$ cat src/rtl/pc_fetch_gen.sv
// Program counter and fetch-request generator: issues FETCH_N-instruction aligned
// block requests, holds them stable until accepted and buffers redirects meanwhile.
module pc_fetch_gen #(
  parameter int                 ADDR_W   = 32,
  parameter logic [ADDR_W-1:0]  RESET_PC = 32'hbfc0_0000,
  parameter logic [ADDR_W-1:0]  EXC_VEC  = 32'hbfc0_0380,
  parameter int                 FETCH_N  = 1
) (
  input  logic              clk,
  input  logic              reset,
  input  logic              stall,
  input  logic              exception,
  input  logic              eret,
  input  logic [ADDR_W-1:0] epc,
  input  logic              br_take,
  input  logic [ADDR_W-1:0] br_target,
  output logic              inst_req,
  output logic [ADDR_W-1:0] inst_addr,
  input  logic              inst_addr_ok,
  output logic [ADDR_W-1:0] pc,
  output logic              pc_adel
);

  localparam logic [ADDR_W-1:0] BLK      = ADDR_W'(4 * FETCH_N);
  localparam logic [ADDR_W-1:0] BLK_MASK = ~(BLK - ADDR_W'(1));

  // Encoding order is the priority order, so a plain >= compares classes.
  typedef enum logic [1:0] {
    CLS_BR   = 2'd0,
    CLS_ERET = 2'd1,
    CLS_EXC  = 2'd2
  } redir_cls_e;

  logic [ADDR_W-1:0] r_pc;
  logic              r_hold;
  logic              r_pend_v;
  redir_cls_e        r_pend_cls;
  logic [ADDR_W-1:0] r_pend_tgt;

  logic              w_redir_v;
  redir_cls_e        w_redir_cls;
  logic [ADDR_W-1:0] w_redir_tgt;
  logic              w_pend_take;
  logic              w_adv;
  logic [ADDR_W-1:0] w_blk_base;

  // NOTE: every signal written in an always_comb gets a default first, so no
  // path through the block can leave it unassigned and infer a latch.
  always_comb begin
    w_redir_v   = 1'b0;
    w_redir_cls = CLS_BR;
    w_redir_tgt = br_target;
    if (exception) begin
      w_redir_v   = 1'b1;
      w_redir_cls = CLS_EXC;
      w_redir_tgt = EXC_VEC;
    end else if (eret) begin
      w_redir_v   = 1'b1;
      w_redir_cls = CLS_ERET;
      w_redir_tgt = epc;
    end else if (br_take) begin
      w_redir_v   = 1'b1;
      w_redir_cls = CLS_BR;
      w_redir_tgt = br_target;
    end
  end

  // A held request keeps inst_req high regardless of stall, redirects or reset.
  assign pc_adel     = (r_pc[1:0] != 2'b00);
  assign inst_req    = r_hold | (~stall & ~pc_adel & ~reset);
  assign w_blk_base  = r_pc & BLK_MASK;
  assign inst_addr   = w_blk_base;
  assign pc          = r_pc;
  assign w_adv       = ~inst_req | inst_addr_ok;
  assign w_pend_take = w_redir_v & (~r_pend_v | (w_redir_cls >= r_pend_cls));

  // NOTE: sequential state uses non-blocking assignments so every register
  // samples the pre-edge values of the others, independent of statement order.
  always_ff @(posedge clk) begin
    if (reset) begin
      r_pc       <= RESET_PC;
      r_hold     <= 1'b0;
      r_pend_v   <= 1'b0;
      r_pend_cls <= CLS_BR;
      r_pend_tgt <= '0;
    end else if (w_adv) begin
      // Either no request is up or it was accepted: nothing left to hold.
      r_hold   <= 1'b0;
      r_pend_v <= 1'b0;
      if (w_redir_v) begin
        r_pc <= w_redir_tgt;
      end else if (r_pend_v) begin
        r_pc <= r_pend_tgt;
      end else if (inst_req && inst_addr_ok) begin
        r_pc <= w_blk_base + BLK;
      end
    end else begin
      // Request is up and not accepted; pc stays put, redirects are parked.
      r_hold <= 1'b1;
      if (w_pend_take) begin
        r_pend_v   <= 1'b1;
        r_pend_cls <= w_redir_cls;
        r_pend_tgt <= w_redir_tgt;
      end
    end
  end

endmodule

$ cat config.mk
export PLATFORM = ihp-sg13g2
export DESIGN_NAME = pc_fetch_gen
export DESIGN_NICKNAME = d
export VERILOG_FILES = /design/src/rtl/pc_fetch_gen.sv
export SDC_FILE = /design/constraint.sdc
export NUM_CORES = 1
export LEC_CHECK = 0
export ABC_AREA = 1
export BUFFER_PORTS_ARGS = -buffer_cell sg13g2_buf_2
export CORE_MARGIN = 24
export CORE_UTILIZATION = 25
export DETAILED_ROUTE_END_ITERATION = 7
export PLACE_DENSITY = 0.44
export RECOVER_POWER = 100
export SLEW_MARGIN = 25
export SYNTH_ARGS = -nofsm -noshare
export SYNTH_HDL_FRONTEND = slang
export SYNTH_SLANG_ARGS = --single-unit
$ cat constraint.sdc
create_clock -name clk -period 3.2 [get_ports clk]
set_clock_uncertainty 0.05 [all_clocks]
set_input_delay 0.32 -clock clk [delete_from_list [all_inputs] [get_ports clk]]
set_output_delay 0.32 -clock clk [all_outputs]
set_load 0.02 [all_outputs]
==> results of run 1 <==
## power groups by stage
| stage | Sequential (W) | Combinational [W] | Clock, W |
|---|---|---|---|
| floorplan | 0.00130 | 0.000228 | 0 |
| CTS | 0.00128 | 0.000389 | 0.00110 |
| finish | 0.00128 | 0.000364 | 0.00108 |
| global route | 0.00129 | 0.000412 | 0.00114 |
| detailed placement | 0.00129 | 0.000388 | 0 |
| global placement | 0.00129 | 0.000389 | 0 |
## cell usage after synthesis (all sizes together) (5+ instances only)
master	instances
nand4	5
o21ai	58
nor2b	15
a21oi	67
nand2b	24
nand2	51
a221oi	10
dfrbpq	68
nor3	19
a22oi	35
nor2	74
buf	72
inv	74
nand3	27
## worst max-delay path, cell delays in order, from the launching register on
cell	delay [ns]
sg13g2_dfrbpq_1	0.27
sg13g2_nand3_1	0.20
sg13g2_nor3_2	0.20
sg13g2_nand4_1	0.33
sg13g2_nor3_2	0.19
sg13g2_nand4_1	0.23
sg13g2_nor3_2	0.19
sg13g2_nand4_1	0.21
sg13g2_nor3_2	0.19
sg13g2_nand4_1	0.17
sg13g2_buf_4	0.12
sg13g2_nor2_2	0.09
sg13g2_nand2_2	0.07
sg13g2_a21oi_1	0.07
sg13g2_o21ai_1	0.06
sg13g2_nand2_1	0.04
sg13g2_o21ai_1	0.06
sg13g2_nand2_2	0.05
sg13g2_nand2_2	0.04
## final cells by class
| cell class | count | area share (%) |
|---|---|---|
| tie | 70 | 5.02 |
| multi-input combinational | 392 | 35.1 |
| clock inverter | 12 | 0.645 |
| timing repair buffer | 188 | 14.8 |
| clock buffer | 17 | 7.40 |
| inverter | 74 | 4.09 |
| sequential | 68 | 32.9 |
## stage by stage
step / power (W) / setup slack [ns] / instances / hold WS, ns
3_5_place_dp: 0.00168 / 0.129 / 791 / 0.236
6_report: 0.00273 / 0.254 / 821 / 0.164
3_3_place_gp: 0.00168 / 0.243 / 791 / 0.232
4_1_cts: 0.00278 / 0.113 / 820 / 0.156
5_1_grt: 0.00284 / -0.000730 / 821 / 0.171
2_1_floorplan: 0.00153 / 0.692 / 676 / 0.217
## cell families after synthesis
logic type      synth area share [%]
other cells                    0.184
flops                           42.1
simple gates                    23.1
buf+inv                         12.7
compound gates                  21.3
xor+xnor                       0.551
## metal layers
| metal | global-route usage, % | up-vias |
|---|---|---|
| Metal1 | - | 2409 |
| Metal2 | 13.9 | 1914 |
| Metal3 | 9.50 | 58 |
| Metal4 | 0 | 4 |
| Metal5 | 0 | - |
## what timing repair did
action | in CTS | in global routing
setup endpoints to repair | 0 | 7
setup buffers | 0 | 1
resized for setup | 0 | 0
## sequential cells by signal, summed over array words and instances (netlist names)
name,flops
pc,32
r_pend_cls,2
r_hold,1
r_pend_v,1
r_pend_tgt,32
## worst min path at each step
stage	startpoint	to	slack, ns	depth (start not counted)
floorplan	r_pend_tgt[7]$_SDFFE_PP0P_	r_pend_tgt[7]$_SDFFE_PP0P_	0.22	2
global placement	r_pend_tgt[22]$_SDFFE_PP0P_	r_pend_tgt[22]$_SDFFE_PP0P_	0.23	2
detailed placement	r_pend_tgt[24]$_SDFFE_PP0P_	r_pend_tgt[24]$_SDFFE_PP0P_	0.24	2
CTS	reset	r_hold$_SDFF_PP0_	0.16	2
global route	reset	r_hold$_SDFF_PP0_	0.17	2
finish	reset	r_hold$_SDFF_PP0_	0.16	2
==> summary.log, run 1 <==
INFO  status         run_status=complete, but fails checks
INFO  status         failed_checks=max-fanout violations
INFO  place          gpl.final_weighted_congestion=0.543
INFO  setup_path     critPathRequiredTime=3.33ns
INFO  routing        wirelength_metal2=11800um
INFO  global_routing first_pass_grt_wire_length=32800um
INFO  routing        wl_per_cell=26.5um
INFO  clocking       clock-root-buffer=sg13g2_buf_8
INFO  logic_synthesis yosys.area.top_type_share=42.1%
INFO  cells_and_area nNetsFinal=882
INFO  clocking       clock_slew_at_the_register_clock_pins_of_the_worst_setup_and_hold_paths=0.03ns
INFO  worst_hold_path hold_path_class=in -> reg
INFO  setup_path     worstSetupStartpointType=flop
INFO  floorplanning  tap-cell-count=0
INFO  sta            worstMarginPinSlew=0.443ns
INFO  setup_path     worst_r2r_startpoint=pc[2]$_SDFFE_PP0P_
INFO  setup_path     crit_path_start=pc[2]$_SDFFE_PP0P_
INFO  routing        ant_nets=0
INFO  floorplanning  num_io_pins=137
INFO  flow_run       drv.max_cap_violation_count=0
INFO  floorplanning  placementRows=46
INFO  place          hpwlAfterDp=18000um
INFO  global_routing grt_overflow_total=0
INFO  logic_synthesis ys_top_cells_by_area=sg13g2_dfrbpq_1, sg13g2_a21oi_1, sg13g2_nor2_1
INFO  sta            fmax=339MHz
INFO  clocking       max-clock-path-buffers=2
INFO  cells_and_area layout.core_utilization=32.8%
INFO  clocking       clk_latency=0.30ns
INFO  power_and_ir_drop cellPowerDensity=269nW/um2
INFO  routing        finalWirelength=21700um
INFO  global_routing largest_net_degree_at_the_start_of_global_routing=17
INFO  setup_path     endpoint_kind=flop
INFO  cells_and_area synth_to_layout_area_growth=28.0%
INFO  power_and_ir_drop p_clk_share=39.7%
INFO  cells_and_area area_taken_by_multi_input_logic_gates=3550um2
INFO  cells_and_area insertedDiodeCount=0
INFO  power_and_ir_drop internal-power=0.00212W
INFO  routing        routed-wl-metal3=9690um
INFO  routing        firstDrtPassIters=4
INFO  sta            timing_max_transition_violations_final=0
INFO  setup_path     path_max_fanout=7
INFO  setup_path     ff2ff_path_depth=18
INFO  sta            worst_rel_slew_slack=82.3%
INFO  floorplanning  effective_utilization_at_floorplan=25.6%
INFO  clocking       clock-sinks=68
INFO  routing        vias_per_cell=5.34
INFO  setup_path     worst-endpoint-arrival=3.08ns
INFO  logic_synthesis syn_avg_cell_area=13.0um2
INFO  cells_and_area layout.cells.most_common=sg13g2_buf_1
INFO  power_and_ir_drop leakagePower=1330nW
INFO  power_and_ir_drop seq_power_share=46.9%
INFO  setup_path     crit_end=pc[28]$_SDFFE_PP1P_
INFO  global_routing grt_pass1_vias=4540
INFO  routing        route.metal4.wl=191um
INFO  place          numPortBuffers=134
INFO  cells_and_area stdcell_area=10100um2
INFO  floorplanning  floorplan.die_area=51000um2
INFO  clocking       cts_inserted_buffers=17
INFO  floorplanning  dieWidth=226um
INFO  cells_and_area drive_gt1_share=12.4%
INFO  sta            finalSetupViolCount=0
INFO  logic_synthesis netlist-cell-type-count=27
INFO  power_and_ir_drop ir_worst_vdd=0.00394V
INFO  routing        maxUsedRoutingLayer=Metal5
INFO  global_routing global_route.usage.total=5.73%
INFO  power_and_ir_drop combinational_share_of_power=13.4%
INFO  place          post_dp_cell_area=9410um2
INFO  global_routing antenna_found_initial=0
INFO  cells_and_area mostFrequentLayoutCells=sg13g2_buf_1, sg13g2_inv_1, sg13g2_nor2_1
INFO  sta            finalHoldViolCount=0
INFO  setup_path     setup.worst_path.class=reg -> reg
INFO  power_and_ir_drop sw_frac_of_total=22.0%
INFO  routing        dr_iter_0_viols=181
INFO  sta            setup_tns=0ns
INFO  logic_synthesis post_synth_instance_area=7910um2
INFO  cells_and_area n_fill_cell=2155
INFO  logic_synthesis synth_area_leader_cell=sg13g2_dfrbpq_1
INFO  sta            max_fanout_violation_count=1
INFO  routing        vias=4385
INFO  logic_synthesis synth_warnings=1
INFO  sta            post-route-min-period=2.95ns
INFO  logic_synthesis synth_top_flop_cell=sg13g2_dfrbpq_1
INFO  logic_synthesis postSynthRegisterBits=68
INFO  routing        drt_drc_violations_left=0
INFO  logic_synthesis synthCells=608
INFO  setup_path     timing.rr.end=pc[28]$_SDFFE_PP1P_
INFO  clocking       post_cts_hold_buffers=0
INFO  floorplanning  core-area=30900um2
INFO  clocking       cts_max_level=4
INFO  setup_path     setup.reg_to_reg.worst_slack=0.25ns
INFO  power_and_ir_drop power_spent_charging_and_discharging_nets=0.000600W
INFO  cells_and_area seq_area=3330um2
INFO  floorplanning  die-height=226um
INFO  sta            timing.final.crit_share=92.1%
INFO  clocking       tritoncts_clock_tree=done
INFO  logic_synthesis synth_sequential_area_ratio=42.1%
(Power assumes the default switching activity.)
==> run 2: changes to the inputs <==
- RECOVER_POWER: 100 -> 25
==> summary.log, run 2 (synthesis results as in run 1) <==
INFO  routing        ant_nets=0 [unchanged]
INFO  cells_and_area stdcell_count=821 [unchanged]
INFO  sta            max_fanout_violation_count=1 [unchanged]
INFO  sta            timing.final.crit_share=92.3% [+0.28 points]
INFO  power_and_ir_drop leakagePower=1330nW [about the same]
INFO  cells_and_area seq_area=3330um2 [unchanged]
INFO  clocking       cts_max_level=4 [unchanged]
INFO  floorplanning  floorplan.die_area=51000um2 [unchanged]
INFO  sta            finalHoldViolCount=0 [unchanged]
INFO  setup_path     endpoint_kind=flop
INFO  power_and_ir_drop cellPowerDensity=269nW/um2 [-0.24%]
INFO  sta            worstMarginPinSlew=0.437ns [-0.00590 ns]
INFO  worst_hold_path hold_path_class=in -> reg
INFO  floorplanning  die-height=226um [unchanged]
INFO  floorplanning  placementRows=46 [unchanged]
INFO  floorplanning  tap-cell-count=0 [unchanged]
INFO  global_routing largest_net_degree_at_the_start_of_global_routing=17 [unchanged]
INFO  power_and_ir_drop ir_worst_vdd=0.00394V [about the same]
INFO  global_routing grt_pass1_vias=4540 [unchanged]
INFO  routing        vias_per_cell=5.36 [+0.39%]
INFO  sta            finalSetupViolCount=0 [unchanged]
INFO  cells_and_area stdcell_area=10200um2 [+0.57%]
INFO  place          dpl.cell_count=791 [unchanged]
INFO  global_routing grt_overflow_total=0 [unchanged]
INFO  clocking       clock_slew_at_the_register_clock_pins_of_the_worst_setup_and_hold_paths=0.03ns [about the same]
INFO  clocking       clock-sinks=68 [unchanged]
INFO  setup_path     setup.worst_path.class=reg -> reg
INFO  place          post_dp_cell_area=9410um2 [unchanged]
INFO  sta            setup_tns=0ns [unchanged]
INFO  setup_path     path_max_fanout=7 [unchanged]
INFO  clocking       post_cts_resized=0 [unchanged]
INFO  floorplanning  core-area=30900um2 [unchanged]
INFO  routing        wl_per_cell=26.5um [about the same]
INFO  clocking       clock-root-buffer=sg13g2_buf_8
INFO  cells_and_area nNetsFinal=882 [unchanged]
INFO  global_routing first_pass_grt_wire_length=32800um [unchanged]
INFO  sta            timing_max_transition_violations_final=0 [unchanged]
INFO  status         run_status=complete, but fails checks
INFO  clocking       cts_inserted_buffers=17 [unchanged]
INFO  setup_path     worst-endpoint-arrival=3.09ns [about the same]
INFO  power_and_ir_drop overall_power_of_the_completed_layout=0.00273W [+0.33%]
INFO  global_routing antenna_found_initial=0 [unchanged]
INFO  sta            worst_rel_slew_slack=82.6% [+0.24 points]
INFO  setup_path     worstSetupStartpointType=flop
INFO  sta            fmax=338MHz [-0.30%]
INFO  sta            post-route-min-period=2.96ns [+0.00882 ns]
INFO  routing        drt_drc_violations_left=0 [unchanged]
INFO  cells_and_area synth_to_layout_area_growth=28.8%
INFO  cells_and_area n_fill_cell=2142 [-0.60%]
INFO  floorplanning  effective_utilization_at_floorplan=25.6% [unchanged]
INFO  routing        finalWirelength=21700um [about the same]
INFO  clocking       tritoncts_clock_tree=done
INFO  routing        vias=4402 [+0.39%]
INFO  setup_path     setup.reg_to_reg.worst_slack=0.24ns [about the same]
INFO  clocking       max-clock-path-buffers=2 [unchanged]
INFO  status         failed_checks=max-fanout violations
INFO  cells_and_area drive_gt1_share=16.3% [+3.9 points]
INFO  cells_and_area area_taken_by_multi_input_logic_gates=3550um2 [unchanged]
INFO  routing        firstDrtPassIters=4 [unchanged]
INFO  flow_run       drv.max_cap_violation_count=0 [unchanged]
INFO  routing        dr_iter_0_viols=172 [-5.0%]
INFO  place          numPortBuffers=134 [unchanged]
INFO  setup_path     critPathRequiredTime=3.33ns [about the same]
INFO  sta            final.hold.worst_slack=0.159ns [-0.00485 ns]
INFO  floorplanning  dieWidth=226um [unchanged]
INFO  cells_and_area layout.cells.most_common=sg13g2_buf_2
INFO  global_routing global_route.usage.total=5.73% [unchanged]
INFO  clocking       clk_latency=0.30ns [about the same]
INFO  place          gpl.final_weighted_congestion=0.543 [unchanged]
INFO  floorplanning  num_io_pins=137 [unchanged]
INFO  cells_and_area mostFrequentLayoutCells=sg13g2_buf_2, sg13g2_buf_1, sg13g2_inv_1
INFO  cells_and_area insertedDiodeCount=0 [unchanged]
INFO  place          hpwlAfterDp=18000um [unchanged]
run 2: cell count changes in the layout (fill, tap and decap cells not counted):
cell	previous run	this run
sg13g2_buf_1	117	85
sg13g2_buf_2	70	102
run 2: critical path, stage by stage, from the launching register on:
cell	delay, ns
sg13g2_dfrbpq_1	0.27
sg13g2_nand3_1	0.20
sg13g2_nor3_2	0.20
sg13g2_nand4_1	0.33
sg13g2_nor3_2	0.19
sg13g2_nand4_1	0.24
sg13g2_nor3_2	0.19
sg13g2_nand4_1	0.21
sg13g2_nor3_2	0.19
sg13g2_nand4_1	0.17
sg13g2_buf_4	0.12
sg13g2_nor2_2	0.09
sg13g2_nand2_2	0.07
sg13g2_a21oi_1	0.07
sg13g2_o21ai_1	0.06
sg13g2_nand2_1	0.04
sg13g2_o21ai_1	0.06
sg13g2_nand2_2	0.05
sg13g2_nand2_2	0.04
run 2: per-stage QoR:
step / setup slack, ns / utilization, %
2_1_floorplan: 0.692 / -
3_3_place_gp: 0.243 / 30.5
3_5_place_dp: 0.129 / 30.5
4_1_cts: 0.113 / 33.1
5_1_grt: -0.00116 / 33.0
6_report: 0.245 / 33.0
run 2: power by group:
group	total (W)	internal (W)	switching [W]
logic	0.000373	0.000139	0.000234
registers	0.00128	0.00123	0.0000458
clock network	0.00108	0.000759	0.000321
run 2: per-layer routing:
layer,global-route usage [%],up-vias,routed length [um]
Metal1,-,2409,-
Metal4,0,0,277
Metal3,9.50,57,9750
Metal2,13.9,1936,11700
Metal5,0,-,0
run 2: repair_timing:
action | CTS | global route
endpoints found under the setup margin | 0 | 7
setup buffers | 0 | 1
hold buffers | 0 | 0
run 2: final timing paths:
| path | depth (start not counted) | end | start |
|---|---|---|---|
| worst min-delay path | 2 | r_hold$_SDFF_PP0_ | reset |
| worst max register to register | 18 | pc[28]$_SDFFE_PP1P_ | pc[2]$_SDFFE_PP0P_ |
| worst max-delay path | 18 | pc[28]$_SDFFE_PP1P_ | pc[2]$_SDFFE_PP0P_ |
| worst min register to register | 2 | r_pend_tgt[26]$_SDFFE_PP0P_ | r_pend_tgt[26]$_SDFFE_PP0P_ |
run 2: cell type report:
| class | instances | area share [%] |
|---|---|---|
| Multi-Input combinational cell | 392 | 34.9 |
| Clock buffer | 17 | 7.36 |
| Timing Repair Buffer | 188 | 15.3 |
| Sequential cell | 68 | 32.7 |
| Inverter | 74 | 4.06 |
| Tie cell | 70 | 4.99 |
| Clock inverter | 12 | 0.642 |
